===== src/rtl/ws2812_frame_driver_if.sv =====
// rtl/ws2812_frame_driver_if.sv - per-LED colour request/return bus between compositor and strip driver
interface ws2812_frame_driver_if #(
    parameter int MAX_POS = 109
);
    localparam int IDX_W = (MAX_POS > 1) ? $clog2(MAX_POS) : 1;

    logic [IDX_W-1:0] current_led;
    logic [7:0]       green;
    logic [7:0]       red;
    logic [7:0]       blue;

    // master is the strip driver asking for a colour, slave is the compositor answering
    modport master (output current_led, input green, red, blue);
    modport slave  (input current_led, output green, red, blue);
endinterface


===== src/rtl/ws2812_frame_driver.sv =====
// rtl/ws2812_frame_driver.sv - scans LED indices and serialises GRB colours onto a WS2812 one-wire line
module ws2812_frame_driver #(
    parameter int MAX_POS      = 109,
    parameter int BIT_CYCLES   = 62,
    parameter int T0H_CYCLES   = 20,
    parameter int T1H_CYCLES   = 40,
    parameter int RESET_CYCLES = 3000
) (
    input  logic                   clk,
    input  logic                   rst,
    input  logic                   enable,
    ws2812_frame_driver_if.master  led_bus,
    output logic                   data_out,
    output logic                   busy,
    output logic                   frame_done
);
    localparam int IDX_W   = (MAX_POS > 1) ? $clog2(MAX_POS) : 1;
    localparam int CYC_MAX = (BIT_CYCLES > RESET_CYCLES) ? BIT_CYCLES : RESET_CYCLES;
    localparam int CYC_W   = (CYC_MAX > 1) ? $clog2(CYC_MAX) : 1;

    localparam logic [CYC_W-1:0] BIT_LAST = CYC_W'(BIT_CYCLES - 1);
    localparam logic [CYC_W-1:0] GAP_LAST = CYC_W'(RESET_CYCLES - 1);
    localparam logic [CYC_W-1:0] T0H_C    = CYC_W'(T0H_CYCLES);
    localparam logic [CYC_W-1:0] T1H_C    = CYC_W'(T1H_CYCLES);
    localparam logic [IDX_W-1:0] LED_LAST = IDX_W'(MAX_POS - 1);

    if (!(T0H_CYCLES > 0 && T0H_CYCLES < T1H_CYCLES && T1H_CYCLES < BIT_CYCLES && RESET_CYCLES > 0))
    begin : g_bad_timing
        $error("ws2812_frame_driver: need 0 < T0H_CYCLES < T1H_CYCLES < BIT_CYCLES and RESET_CYCLES > 0");
    end

    typedef enum logic [1:0] {IDLE, LOAD, SEND, GAP} state_t;

    state_t           state, state_d;
    logic [23:0]      sr, sr_d;
    logic [4:0]       bit_idx, bit_idx_d;
    logic [CYC_W-1:0] cyc, cyc_d;
    logic [IDX_W-1:0] led, led_d;
    logic             last_led, last_led_d;

    always_ff @(posedge clk) begin
        if (rst) begin
            state    <= IDLE;
            sr       <= '0;
            bit_idx  <= '0;
            cyc      <= '0;
            led      <= '0;
            last_led <= 1'b0;
        end else begin
            state    <= state_d;
            sr       <= sr_d;
            bit_idx  <= bit_idx_d;
            cyc      <= cyc_d;
            led      <= led_d;
            last_led <= last_led_d;
        end
    end

    always_comb begin
        state_d    = state;
        sr_d       = sr;
        bit_idx_d  = bit_idx;
        cyc_d      = cyc;
        led_d      = led;
        last_led_d = last_led;
        data_out   = 1'b0;
        frame_done = 1'b0;
        case (state)
            IDLE: begin
                led_d = '0;
                cyc_d = '0;
                if (enable) state_d = LOAD;
            end
            LOAD: begin
                sr_d       = {led_bus.green, led_bus.red, led_bus.blue};
                bit_idx_d  = '0;
                cyc_d      = '0;
                last_led_d = (led == LED_LAST);
                state_d    = SEND;
            end
            SEND: begin
                data_out = (cyc < (sr[23] ? T1H_C : T0H_C));
                // Advancing the index early gives upstream the rest of bit 23 to settle its colour
                if (bit_idx == 5'd23 && cyc == '0 && led < LED_LAST)
                    led_d = led + IDX_W'(1);
                if (cyc == BIT_LAST) begin
                    cyc_d = '0;
                    if (bit_idx == 5'd23) begin
                        if (last_led) begin
                            led_d   = '0;
                            state_d = GAP;
                        end else begin
                            // led already points at the next LED here
                            sr_d       = {led_bus.green, led_bus.red, led_bus.blue};
                            bit_idx_d  = '0;
                            last_led_d = (led == LED_LAST);
                        end
                    end else begin
                        sr_d      = {sr[22:0], 1'b0};
                        bit_idx_d = bit_idx + 5'd1;
                    end
                end else begin
                    cyc_d = cyc + CYC_W'(1);
                end
            end
            GAP: begin
                if (cyc == GAP_LAST) begin
                    frame_done = 1'b1;
                    cyc_d      = '0;
                    state_d    = IDLE;
                end else begin
                    cyc_d = cyc + CYC_W'(1);
                end
            end
            default: state_d = IDLE;
        endcase
    end

    assign busy                = (state != IDLE);
    assign led_bus.current_led = led;
endmodule


===== src/flat_wrapper.sv =====
// flat-port wrapper written by rule: the top's interface ports become plain ports
module ws2812_frame_driver_flat 
#(
    parameter int MAX_POS      = 109,
    parameter int BIT_CYCLES   = 62,
    parameter int T0H_CYCLES   = 20,
    parameter int T1H_CYCLES   = 40,
    parameter int RESET_CYCLES = 3000
)
  (clk, rst, enable, data_out, busy, frame_done, led_bus_current_led, led_bus_green, led_bus_red, led_bus_blue);
  ws2812_frame_driver_if #(.MAX_POS(MAX_POS)) led_bus_i ();
  input  logic clk;
  input  logic rst;
  input  logic enable;
  output logic data_out;
  output logic busy;
  output logic frame_done;
  output wire logic [$bits(led_bus_i.current_led)-1:0] led_bus_current_led;
  input wire logic [$bits(led_bus_i.green)-1:0] led_bus_green;
  input wire logic [$bits(led_bus_i.red)-1:0] led_bus_red;
  input wire logic [$bits(led_bus_i.blue)-1:0] led_bus_blue;
  assign led_bus_current_led = led_bus_i.current_led;
  assign led_bus_i.green = led_bus_green;
  assign led_bus_i.red = led_bus_red;
  assign led_bus_i.blue = led_bus_blue;
  ws2812_frame_driver #(.MAX_POS(MAX_POS), .BIT_CYCLES(BIT_CYCLES), .T0H_CYCLES(T0H_CYCLES), .T1H_CYCLES(T1H_CYCLES), .RESET_CYCLES(RESET_CYCLES)) u_core (.clk(clk), .rst(rst), .enable(enable), .led_bus(led_bus_i), .data_out(data_out), .busy(busy), .frame_done(frame_done));
endmodule

===== config.mk =====
export PLATFORM = ihp-sg13g2
export DESIGN_NAME = ws2812_frame_driver_flat
export DESIGN_NICKNAME = d
export VERILOG_FILES = /design/src/rtl/ws2812_frame_driver_if.sv /design/src/rtl/ws2812_frame_driver.sv /design/src/flat_wrapper.sv
export SDC_FILE = /design/constraint.sdc
export NUM_CORES = 1
export LEC_CHECK = 0
export BUFFER_PORTS_ARGS = -buffer_cell sg13g2_buf_4
export CAP_MARGIN = 40
export CORE_ASPECT_RATIO = 2
export CORE_UTILIZATION = 50
export DETAILED_ROUTE_END_ITERATION = 16
export PLACE_DENSITY = 0.82
export SLEW_MARGIN = 20
export SYNTH_ARGS = -nofsm -noshare
export SYNTH_HDL_FRONTEND = slang
export SYNTH_SLANG_ARGS = --single-unit

===== constraint.sdc =====
create_clock -name clk -period 1.9 [get_ports clk]
set_input_delay 0.095 -clock clk [delete_from_list [all_inputs] [get_ports clk]]
set_output_delay 0.095 -clock clk [all_outputs]
set_load 0.005 [all_outputs]

Word-level counts from Yosys, hierarchy flattened
Index checks and enable logic that the tools add are counted.
Storage, ports and cells
  bits in registers: 51
  input bits: 27
  output and inout port bits: 10
  logic and storage cells: 65
Operators by class
  $add $sub $neg: 3
  $lt $le $gt $ge: 2
  eq/ne operators: 13
  multiplexer cells: 30
  reduce and logical (&&, ||, !) cells: 11
Operator list (count)
  24-bit two-way mux: 3
  24-bit case mux with 2 select lines: 1
  12-bit case mux with 3 select lines: 1
  7-bit two-way mux: 4
  12-bit two-way mux: 2
  5-bit two-way mux: 3
  7-bit case mux with 2 select lines: 1
  12-bit by 1-bit adder with 12-bit output (second input constant): 1
  12-bit equality test (second input constant): 1
  12-bit by 6-bit equality test with 1-bit output (second input constant): 1
  12-bit zero test: 1
  12-bit less-than comparator: 1
  2-bit two-way mux: 5
  5-bit case mux with 2 select lines: 1
  2-bit by 1-bit != test with 1-bit output (second input constant): 4
  2-bit case mux with 4 select lines: 1
  7-bit by 1-bit adder with 7-bit output (second input constant): 1
  7-bit equality test (second input constant): 1
  7-bit less-than comparator (second input constant): 1
  1-bit two-way mux: 6
  6-bit two-way mux: 1
  3-bit AND reduction: 2
  2-bit nonzero test: 3
  5-bit by 1-bit adder with 5-bit output (second input constant): 1
  10 further kinds: 12

Logic depth before layout (Yosys ltp)
Gate-level depths: netlist of run 1.
  depth after elaboration: 8
  depth in mapped cells: 9
  gate-level depth less buffers: 6

Worst setup path after synthesis of run 1
No wires, ideal clock.
  path kind: flip-flop to flip-flop
  from: register u_core.bit_idx[0]
  to: register u_core.led[5] (netlist: u_core.led_bus.current_led[5])
  arrival: 1.226 ns
  path slack: 0.554 ns
  stages on the path, launching flop included: 8
  buffers on the path: 1
  clock period less this slack: 1.346 ns
  cell sequence: dfrbpq_1 -> and3_1 -> buf_8 -> nand3_1 -> nor4_2 -> nand4_1 -> nand3b_1 -> nand3_1
Between the ends
  longest elaborated chain between the ends: 8
RTL lines
  start, declared: line ws2812_frame_driver.sv:36  | logic [4:0] bit_idx, bit_idx_d;
  start signal, assigned: line ws2812_frame_driver.sv:52  | bit_idx <= bit_idx_d;
  5-bit equality test (*): line ws2812_frame_driver.sv:84, ws2812_frame_driver.sv:88
  1-bit logical AND (2 in a row): line ws2812_frame_driver.sv:84  | if (bit_idx == 5'd23 && cyc == '0 && led < LED_LAST)
  7-bit two-way mux: line ws2812_frame_driver.sv:84
  7-bit two-way mux: line ws2812_frame_driver.sv:89  | if (last_led) begin
  7-bit two-way mux: line ws2812_frame_driver.sv:88  | if (bit_idx == 5'd23) begin
  7-bit two-way mux (*): line ws2812_frame_driver.sv:86  | if (cyc == BIT_LAST) begin
  7-bit case mux with 2 select lines (*): line ws2812_frame_driver.sv:68  | case (state)
  end signal, assigned: line ws2812_frame_driver.sv:54  | led <= led_d;
  end, declared: line ws2812_frame_driver.sv:38  | logic [IDX_W-1:0] led, led_d;
Every way passes the cells marked *; elsewhere a longest branch is shown, timed or not.
A chain may end at the register's enable or synchronous reset.

Final worst setup path of run 1
  from: register u_core.cyc[7]
  to: register u_core.sr[0]
Between the ends
  longest elaborated chain between the ends: 3
RTL lines
  start, declared: line ws2812_frame_driver.sv:37  | logic [CYC_W-1:0] cyc, cyc_d;
  start signal, assigned: line ws2812_frame_driver.sv:53  | cyc <= cyc_d;
  12-bit by 6-bit equality test with 1-bit output: line ws2812_frame_driver.sv:86
  2-bit by 1-bit != test with 1-bit output (no line)
  3-bit AND reduction (no line)
  end signal, assigned: line ws2812_frame_driver.sv:51  | sr <= sr_d;
  end, declared: line ws2812_frame_driver.sv:35  | logic [23:0] sr, sr_d;
No other way between the ends.

==> results of run 1 <==
==> power by group through the flow <==
| stage | registers [mW] | clock network (mW) | logic (mW) |
|---|---|---|---|
| 2_1_floorplan | 1.56 | 0 | 0.169 |
| 3_3_place_gp | 1.57 | 0 | 0.230 |
| 3_5_place_dp | 1.57 | 0 | 0.234 |
| 4_1_cts | 1.56 | 0.640 | 0.235 |
| 5_1_grt | 1.56 | 0.683 | 0.266 |
| 6_report | 1.56 | 0.624 | 0.236 |
==> kinds of logic (layout without fill, tap and decap cells) <==
family,count (synthesis),count (layout),share of synthesized area (%)
compound gates,27,27,5.204
xor+xnor,11,11,3.095
buf+inv,34,89,5.276
flops,51,51,48.44
mux,23,23,8.090
other cells,1,51,0.1407
simple gates,178,178,29.76
==> metal layers <==
layer	part of all wire, %	vias to the layer above	track usage (%)
Metal5	0.022	-	0
Metal4	6.2	2	0.1232
Metal3	36	78	9.449
Metal2	58	1066	20.48
Metal1	-	1309	-
==> path summary, 6_finish.rpt <==
check                                                 end
worst max-delay path            u_core.sr[0]$_SDFFE_PP0P_
worst min-delay path            u_core.sr[8]$_SDFFE_PP0P_
worst max register to register  u_core.sr[0]$_SDFFE_PP0P_
worst min register to register  u_core.sr[0]$_SDFFE_PP0P_
==> per-stage QoR <==
stage	util, %	cells
CTS	62.65	430
global route	62.65	430
finish	62.65	430
detailed placement	60.26	416
floorplan	-	375
global placement	60.26	416
==> state kept, by name (all words and copies together) (netlist names) <==
signal,cells
u_core.sr,24
u_core.cyc,12
u_core.led_bus.current_led,7
u_core.bit_idx,5
u_core.state,2
u_core.last_led,1
==> layout make-up <==
| type | instances | area (um^2) |
|---|---|---|
| Clock inverter | 5 | 27.22 |
| Tie cell | 51 | 370.1 |
| Clock buffer | 9 | 212.3 |
| Fill cell | 530 | 3736 |
| Multi-Input combinational cell | 239 | 2380 |
| Sequential cell | 51 | 2498 |
| Timing Repair Buffer | 58 | 685.8 |
| Inverter | 17 | 92.53 |
==> Yosys cell counts, drive strengths merged <==
cell    number
nor2        78
a221oi       3
nand2       21
mux2        23
and3         1
dfrbpq      51
tiehi        1
nand3b       2
nand3       14
or2          4
nand2b       2
a21oi       15
nor2b        2
xnor2        7
and2         2
or4          2
nor4         7
o21ai        6
buf         17
inv         17
nor3        29
a21o         1
xor2         4
and4         1
a22oi        2
nand4       13
==> results.txt, run 1 <==
- Status: finished clean
- The die is 106.8 um wide.
* Number of tap cells inserted: 0
* Post-detailed-placement half-perimeter wirelength: 7209 um
* Share of synthesized area occupied by flip-flops and latches: 48.44%
- Achievable Freq: 0.6161 GHz
- Wirelength, routed: 9000 um
- For the worst setup path, the data arrival time is 1670 ps.
* Dominant cell type by count on the critical path: sg13g2_nor4_2
* Setup violation total in the final timing report: 0
* Pin count of the biggest net entering global routing: 9
* Internal power: 2.004 mW
- After routing the design area is 0.006267 mm^2.
- STA classifies the critical path startpoint as a flop.
* Gate Count Post-Synth: 325
- Clock tree root buffer cell: sg13g2_buf_8
- Global routing consumed, over all layers together, 7.219% of the routing resources.
- Detailed-routed wire length on Metal4: 560 um
* Number of unique standard cell types used by synthesis: 31
- The final route contains 2455 vias.
* Source-to-sink clock delay at the later pin of the worst-skew pair: 180 ps
- Quantity of gates resized following cts: 0
- The startpoint identified for the worst register-to-register timing path is u_core.cyc[7]$_SDFF_PP0_.
* Number of antenna violations at the first check in global routing: 0
- The worst setup path is of the flop to flop kind.
- Measured slew at the worst slew-check pin: 356.5 ps
- Launching element of the worst setup path: u_core.cyc[7]$_SDFF_PP0_
- The path class of the tightest hold or removal check is input pin to flop.
- Setup tns final: 0 ps
* Number of stages on the worst setup path: 7
- Traced cell by cell, the critical path runs through nor4_2 > nand3b_1 > nor4_2 > or2_1 > buf_2 > nand3_1 > a21oi_1.
* Beginning of the worst hold path: rst
- Fin worst setup slack: 276.8 ps
* Number of endpoints with negative hold slack in the final report: 0
- After layout, the worst path uses 85.43% of the clock period.
- Starting density of the core: 51.57%
* Hold_buf cts: 0
- Reported leakage power: 260.8 nW
* Post-place instance area: 0.006027 mm^2
* Vias per inst: 5.709
* Data required time of the critical path: 1950 ps
- Cell types occupying the most area after synthesis: sg13g2_dfrbpq_1, sg13g2_nor2_1, sg13g2_mux2_1
* Number of H-tree levels: 3
* PortBufs: 36
* Largest stage delay, worst path: 290 ps
- Net switching component of the power: 412.8 uW
* Top cell type's share of synthesized area: 48.44%
- Number of placed I/O pins: 37
- Average instance area after synthesis: 15.87 um^2
- Worst setup slack before clock tree synthesis: 284.4 ps
- Setup repair after global routing left no endpoint under its margin.
- The worst register-to-register path has a depth of 7.
- For this run, design rule violations remaining after detail routing come to 0.
* Detailed-routing wirelength on Metal2: 5232 um
- Clock-pin slew on the worst setup and hold paths: 30 ps
* Power per cell area: 385.7 mW/mm^2
- Final weighted congestion in routability-driven placement: 0.4879
- The number of antenna diodes in the final layout is 0.
- Post-route clock skew: 5.135 ps
- Per report_power, the clock group accounts for 25.8% of the total.
* Total power: 2.417 mW
* Sequential share of power: 64.4%
- The area growth from synthesis to layout is 21.49%.
* Most common cell after layout, fill and taps aside: sg13g2_nor2_1
* Cell type contributing the most total cell area after synthesis: sg13g2_dfrbpq_1
- Flip-flop and latch count after synthesis: 51
- STA classifies the critical path endpoint as a flop.
- The region available for standard cell placement spans 0.01000 mm^2.
- In this run the tightest slew margin relative to its limit is 85.78%.
- In this run the worst path has a maximum fanout of 8.
* Fraction of layout instances using a drive strength above 1: 11.86%
- Final critical delay including setup and external delays: 1623 ps
- Number of warnings issued by yosys: 1
* Number of max-fanout violations in the final report: 0
- Once the clock tree was built, the setup fixing pass inserted 0 buffers.
- In this run switching power makes up 17.08% of total power.
- VDD sags by at most 0.003671 V.
- Worst hold slack: 86.68 ps
- Among cell families on the critical path, the largest total delay comes from simple AND/OR/NAND/NOR gates.
- Average wire length per cell after detail routing: 20.93 um
- In this run the register-to-register setup slack is 280 ps.
* Combinational share of power: 9.8%
* Number of antenna-violating nets in the routed design: 0
- Number of nets in the finished design: 454
- Number of global-route vias before repair: 2494
* Die height: 178.6 um
* Number of violations reported at the end of detailed-routing iteration 0: 216
* Buffers from clock root to sink, at most: 2
* Post-Synthesis Cell Area: 0.005158 mm^2
- The final count of pins violating max slew is 0.
- For this run, the detailed router's first-pass iteration total came to 4.
- TritonCTS clock tree: done
- Die Outline Area: 0.01908 mm^2
- The tool flagged a number of max-cap violations equal to 0.
- Number of buffers and inverters on the critical path: 1
* Total CTS buffers: 9
- Commonest cells after routing, fill and taps aside: sg13g2_nor2_1, sg13g2_dfrbpq_1, sg13g2_tiehi
* GRT overflow: 0
* Row count: 37
- CTS saw 51 sinks.
- After detailed routing, the Metal3 layer carries 3204 um of wire.
* Global-route wire length before repair: 15110 um
* Cell count of the worst hold path: 2
- Cell at the slowest stage of the critical path: sg13g2_nand3b_1
(Power assumes the default switching activity.)
==> run 2: changes to the inputs <==
Settings changed: PLACE_DENSITY 0.82 to 0.84.
Clock period 1.9 ns to 1.4 ns, I/O delays scaled along.
==> results.txt, run 2 (synthesized netlist as in run 1, its figures left out) <==
- The tool flagged a number of max-cap violations equal to 0.
* Wirelength, routed: 9503 um
* Routed length on Metal3: 3346 um
- At the pin with the least slew margin, the transition time is 313.5 ps.
- Clock Sink Count: 51
* Number of tap cells inserted: 0
* Total power: 3.336 mW
- Hold_buf cts: 0
- Before CTS, the worst setup slack after placement is -12.86 ps.
- Clock tree synthesis selected as its root buffer the cell sg13g2_buf_8.
- Post-route clock skew: 2.768 ps
- Buffers from clock root to sink, at most: 2
* Biggest register: u_core.sr
- Source-to-sink clock delay at the later pin of the worst-skew pair: 180 ps
- Detailed routing inserted a total of 2580 vias.
* Number of endpoints with negative hold slack in the final report: 0
- After detailed placement, the total cell area comes to 0.006260 mm^2.
- Post-detailed-placement half-perimeter wirelength: 7448 um
- Die height: 178.6 um
* Portion of total power attributed to the clock network: 25.8%
- 1st-pass router iterations: 5
- After floorplanning, the core was sized to cover 0.01000 mm^2.
- The congestion estimate from routability-driven global placement came to 0.4840.
- Combinational share of power: 11.0%
- Data required time of the critical path: 1450 ps
- Setup slack on the critical path of the routed design comes to 33.28 ps.
* Number of nets in the finished design: 486
- The final count of pins violating max slew was 0.
- In this run the count of I/O pins placed on the die edge is 37.
* Fraction of layout instances using a drive strength above 1: 16.88%
- The count of buffers added on input and output ports is 36.
- Setup tns final: 0 ps
* Overall routing resource usage: 7.389%
- The startpoint identified for the worst hold timing path is led_bus_blue[0].
- Startpoint of the most critical register-to-register path: u_core.cyc[9]$_SDFF_PP0_
* Switching part of the total power: 17.51%
* Number of global-route vias before repair: 2564
- In this run the horizontal extent of the chip is 106.8 um.
* Net switching component of the power: 584.0 uW
* Starting density of the core: 51.57%
* Relative area change from synthesis to final layout: 29.23%
* Final std cell area, no fill: 0.006666 mm^2
* Highest ir drop seen on vdd: 0.007389 V
- Clock-pin slew was measured on the worst setup and hold paths at 30 ps.
- The first global-routing pass estimated 15640 um of wire.
- Data arrives at the worst endpoint at 1420 ps.
* Cell count after placement: 438
* GRT overflow: 0
* Final critical delay including setup and external delays: 1367 ps
* Kind of launch point of the worst setup path: flop
* Row count: 37
* Count of placed standard cells in the final layout, fillers left out: 462
- The detailed router put a total of 5710 um of wire on Metal2.
- The die covers 0.01908 mm^2.
- Antenna diode count: 0
- The critical path is of the flop to flop type.
- After layout, the worst path uses 97.62% of the clock period.
- Sequential share of power: 63.2%
* TritonCTS clock tree: done
- Achievable Freq: 0.7317 GHz
- Average wire length per cell after detail routing: 20.57 um
- The flow ran to the end, and the final reports show no timing, DRC or antenna violations.
* Number of antenna-violating nets in the routed design: 0
- The initial antenna violation count is 0.
* RSZ-0062 raised after global routing: yes
* Critical Path Sink Type: flop
- Worst max-slew margin expressed relative to the limit: 87.50%
- For this run, design rule violations remaining after detail routing come to 0.
- In this run the worst path has a maximum fanout of 5.
- Number of flip-flops in the largest register: 24
* Internal power: 2.751 mW
* Pin count of the biggest net entering global routing: 9
- Reported leakage power: 242.5 nW
* Commonest cells after routing, fill and taps aside: sg13g2_nor2_1, sg13g2_tiehi, sg13g2_dfrbpq_1
* Power per cell area: 500.4 mW/mm^2
- Tracing the worst setup path back leads to its startpoint at u_core.cyc[9]$_SDFF_PP0_.
* Total CTS buffers: 9
- Setup violation total in the final timing report: 0
- Detailed-routed wire length on Metal4: 446 um
* Vias per inst: 5.584
* Number of H-tree levels: 3
- The first routing iteration left 202 violations.
- The number of max-fanout violations in the final report was 0.
- Most common cell after layout, fill and taps aside: sg13g2_nor2_1
- In this run the worst hold path is classified as input pin to flop.
## run 2: cell types whose count changed in the layout (fill, tap and decap cells not counted), moves of 3 or more
cell	delta
sg13g2_nor4_1	-3
sg13g2_nor2_2	+3
sg13g2_buf_4	+5
sg13g2_nor4_2	+3
sg13g2_buf_1	+19
sg13g2_buf_2	+5
sg13g2_or2_2	+3
sg13g2_nor2_1	-3
sg13g2_or2_1	-3
sg13g2_buf_8	+3
## run 2: timing repair
item / 4_1_cts / 5_1_grt
endpoints found under the setup margin: 17 / 32
setup buffers: 0 / 10
pin swaps: 0 / 10
resized for setup: 5 / 15
## run 2: final cells by class
class                      instances  area (um^2)
fill                             509         3337
sequential                        51         2502
multi-input combinational        239         2449
timing repair buffer              90         1012
tie                               51        370.1
clock buffer                       9        212.3
inverter                          17        92.53
clock inverter                     5        27.22
## run 2: path summary, 6_finish.rpt
| check | endpoint | slack [ps] | cells after the start |
|---|---|---|---|
| worst max-delay path | u_core.bit_idx[2]$_SDFFE_PP0P_ | 30 | 8 |
| worst min-delay path | u_core.sr[0]$_SDFFE_PP0P_ | 80 | 3 |
| worst max register to register | u_core.bit_idx[2]$_SDFFE_PP0P_ | 30 | 8 |
| worst min register to register | u_core.sr[0]$_SDFFE_PP0P_ | 300 | 2 |
## run 2: critical path, cell delays in order (launching register included)
cell             delay, ps
sg13g2_dfrbpq_2        190
sg13g2_nor4_2          190
sg13g2_nand3b_1        170
sg13g2_buf_2           140
sg13g2_buf_1            80
sg13g2_or2_2           160
sg13g2_or4_1           210
sg13g2_nand3_1          50
sg13g2_a21oi_1          60
## run 2: metrics by stage
step                      util (%)  hold WS (ps)
final                        66.64         75.29
after global routing         66.64         65.51
after CTS                    65.14         69.58
after detailed placement     62.58         259.2
after global placement       62.58         254.0
after floorplan                  -         183.9
## run 2: routing by layer
metal | vias up | part of all wire, % | global-route usage (%)
Metal5 | - | 0 | 0
Metal4 | 0 | 4.7 | 0.3204
Metal3 | 74 | 35 | 9.391
Metal1 | 1377 | - | -
Metal2 | 1129 | 60 | 21.12
## run 2: power by group through the flow
stage | logic [mW] | clock network (mW) | registers (mW)
2_1_floorplan | 0.229 | 0 | 2.12
3_3_place_gp | 0.345 | 0 | 2.13
3_5_place_dp | 0.353 | 0 | 2.13
4_1_cts | 0.357 | 0.872 | 2.11
5_1_grt | 0.406 | 0.923 | 2.11
6_report | 0.367 | 0.859 | 2.11
==> run 3: changes to the inputs <==
Settings changed: MAX_ROUTING_LAYER set to Metal4.
==> results.txt, run 3 (synthesized netlist as in run 1, its figures left out) <==
- The run finished with clean final reports.
- Number of tap cells inserted: 0
- Biggest register: u_core.sr
- After the flow finishes, the layout carries non-filler instances totaling 465.
- Global routing consumed, over all layers together, 10.17% of the routing resources.
- Most common cell after layout, fill and taps aside: sg13g2_nor2_1
* Detailed-routing wirelength on Metal2: 5685 um
* Routed length on Metal3: 3438 um
- Data required time of the critical path: 1460 ps
- Residual DRC: 0
- Clock tree synthesis inserted a total of 9 buffers.
* Number of endpoints with negative hold slack in the final report: 0
- STA classifies the critical path endpoint as a flop.
- Vias per inst: 5.662
* Number of nets in the finished design: 489
* Die width: 106.8 um
* Source-to-sink clock delay at the later pin of the worst-skew pair: 180 ps
- Area of the core: 0.01000 mm^2
- Number of flip-flops in the largest register: 24
- Average wire length per cell after detail routing: 20.92 um
- 37 I/O pins were placed.
- Across the run, the number of max-cap violations was 0.
* Path category of the worst min-delay check: input pin to flop
- The routed design uses 606 um of Metal4 wire.
- The final count of pins violating max slew was 0.
- GRT overflow: 0
- Clock-pin slew was measured on the worst setup and hold paths at 30 ps.
- The die covers 0.01908 mm^2.
* Number of global-route vias before repair: 2589
- The worst path needs 1348 ps of the cycle, external delays included.
- PortBufs: 36
* Worst endpoint data arrival time: 1400 ps
* Wirelength, routed: 9730 um
- In this run the core area contains 37 standard-cell rows.
- Summed over all failing endpoints, the final setup total negative slack is 0 ps.
* Number of violations reported at the end of detailed-routing iteration 0: 146
* Setup violation total in the final timing report: 0
- In this run the static leakage power is 237.9 nW.
- Fraction of layout instances using a drive strength above 1: 20.22%
* Relative area change from synthesis to final layout: 31.94%
* Post-route clock skew: 3.095 ps
- Commonest cells after routing, fill and taps aside: sg13g2_nor2_1, sg13g2_tiehi, sg13g2_dfrbpq_1
* Total number of vias: 2633
* Final design utilization: 68.04%
* Number of antenna violations at the first check in global routing: 0
- Buffers from clock root to sink, at most: 2
- The tree is rooted in a sg13g2_buf_8.
- In this run, post-CTS hold repair placed 0 buffers.
- RSZ-0062 raised after global routing: yes
* Worst hold slack: 68.88 ps
* Fraction of the cycle the final worst path needs: 96.30%
- Maximum fanout along the worst path: 5
- Power spread over the standard cell area amounts to 494.6 mW/mm^2.
- The floorplan step set the die height to 178.6 um.
* # fillers: 493
* Pin count of the biggest net entering global routing: 9
- At the end of routability-driven placement, the weighted congestion stood at 0.5996.
- OpenSTA, run right after detailed placement, puts the worst setup slack at -12.86 ps.
- The wire-length estimate of the detail-placed layout is 7448 um.
* Number of antenna-violating nets in the routed design: 0
- 1st-pass router iterations: 4
- The worst-case IR drop observed on VDD is 0.007172 V.
* Achievable Freq: 0.7417 GHz
* Number of max-fanout violations in the final report: 0
* Starting density of the core: 51.57%
- Fin worst setup slack: 51.79 ps
* Measured slew at the worst slew-check pin: 302.8 ps
* Global-route wire length before repair: 15680 um
- Cell count after placement: 438
- Antenna diode count: 0
- Startpoint-to-endpoint class of the critical path: flop to flop
- Measured against its own limit, the worst slew margin works out to 87.92%.
- Clock Sink Count: 51
* TritonCTS clock tree: done
- Kind of launch point of the worst setup path: flop
* Number of H-tree levels: 3
run 3: changes by cell type in the layout (fill, tap and decap cells not counted), sizes merged:
cell and delta:
buf +3
run 3: routing by layer:
| layer | GRT usage [%] | vias to the layer above | share of wire [%] |
|---|---|---|---|
| Metal1 | - | 1382 | - |
| Metal2 | 20.82 | 1158 | 58 |
| Metal3 | 9.528 | 93 | 35 |
| Metal4 | 0.3204 | 0 | 6.2 |
| Metal5 | - | - | 0 |
run 3: area by class of cell:
type | count | area, um^2 | area share, %
timing repair buffer | 93 | 1069 | 15.70
clock inverter | 5 | 27.22 | 0.3999
tie | 51 | 370.1 | 5.439
inverter | 17 | 92.53 | 1.360
multi-input combinational | 239 | 2535 | 37.24
clock buffer | 9 | 212.3 | 3.119
sequential | 51 | 2500 | 36.74
run 3: final timing paths:
check                                  from                                          to  slack [ps]  depth (start not counted)
setup / recovery   u_core.cyc[9]$_SDFF_PP0_  u_core.led_bus.current_led[4]$_SDFFE_PP0P_          50                          9
hold / removal              led_bus_blue[0]                   u_core.sr[0]$_SDFFE_PP0P_          70                          3
setup reg to reg   u_core.cyc[9]$_SDFF_PP0_  u_core.led_bus.current_led[4]$_SDFFE_PP0P_          50                          9
hold reg to reg   u_core.sr[0]$_SDFFE_PP0P_                   u_core.sr[0]$_SDFFE_PP0P_         300                          2
run 3: timing repair:
action | 4_1_cts | 5_1_grt
resized for setup | 5 | 35
pin swaps | 0 | 11
endpoints found under the hold margin | 0 | 0
setup buffers | 0 | 13
setup endpoints to repair | 17 | 31
run 3: through the flow:
stage | power, mW | instance area, um^2
after floorplan | 2.345 | 5521
after global placement | 2.470 | 6260
after detailed placement | 2.481 | 6260
after CTS | 3.338 | 6516
after global routing | 3.473 | 6806
final | 3.366 | 6806
run 3: report_power, final:
group / switching [mW] / total (mW) / internal [mW]
Clock: 0.371 / 0.855 / 0.484
Sequential: 0.0314 / 2.11 / 2.08
Combinational: 0.194 / 0.402 / 0.207
Total: 0.597 / 3.37 / 2.77
run 3: worst max-delay path, cell delays in order, from the launching register on:
cell             delay (ps)
sg13g2_dfrbpq_2         190
sg13g2_nor4_2           170
sg13g2_nand3b_1         170
sg13g2_buf_2            140
sg13g2_nor4_2           140
sg13g2_buf_2            150
sg13g2_buf_1             90
sg13g2_nand3_1           80
sg13g2_nand2_1           50
sg13g2_a22oi_1           50
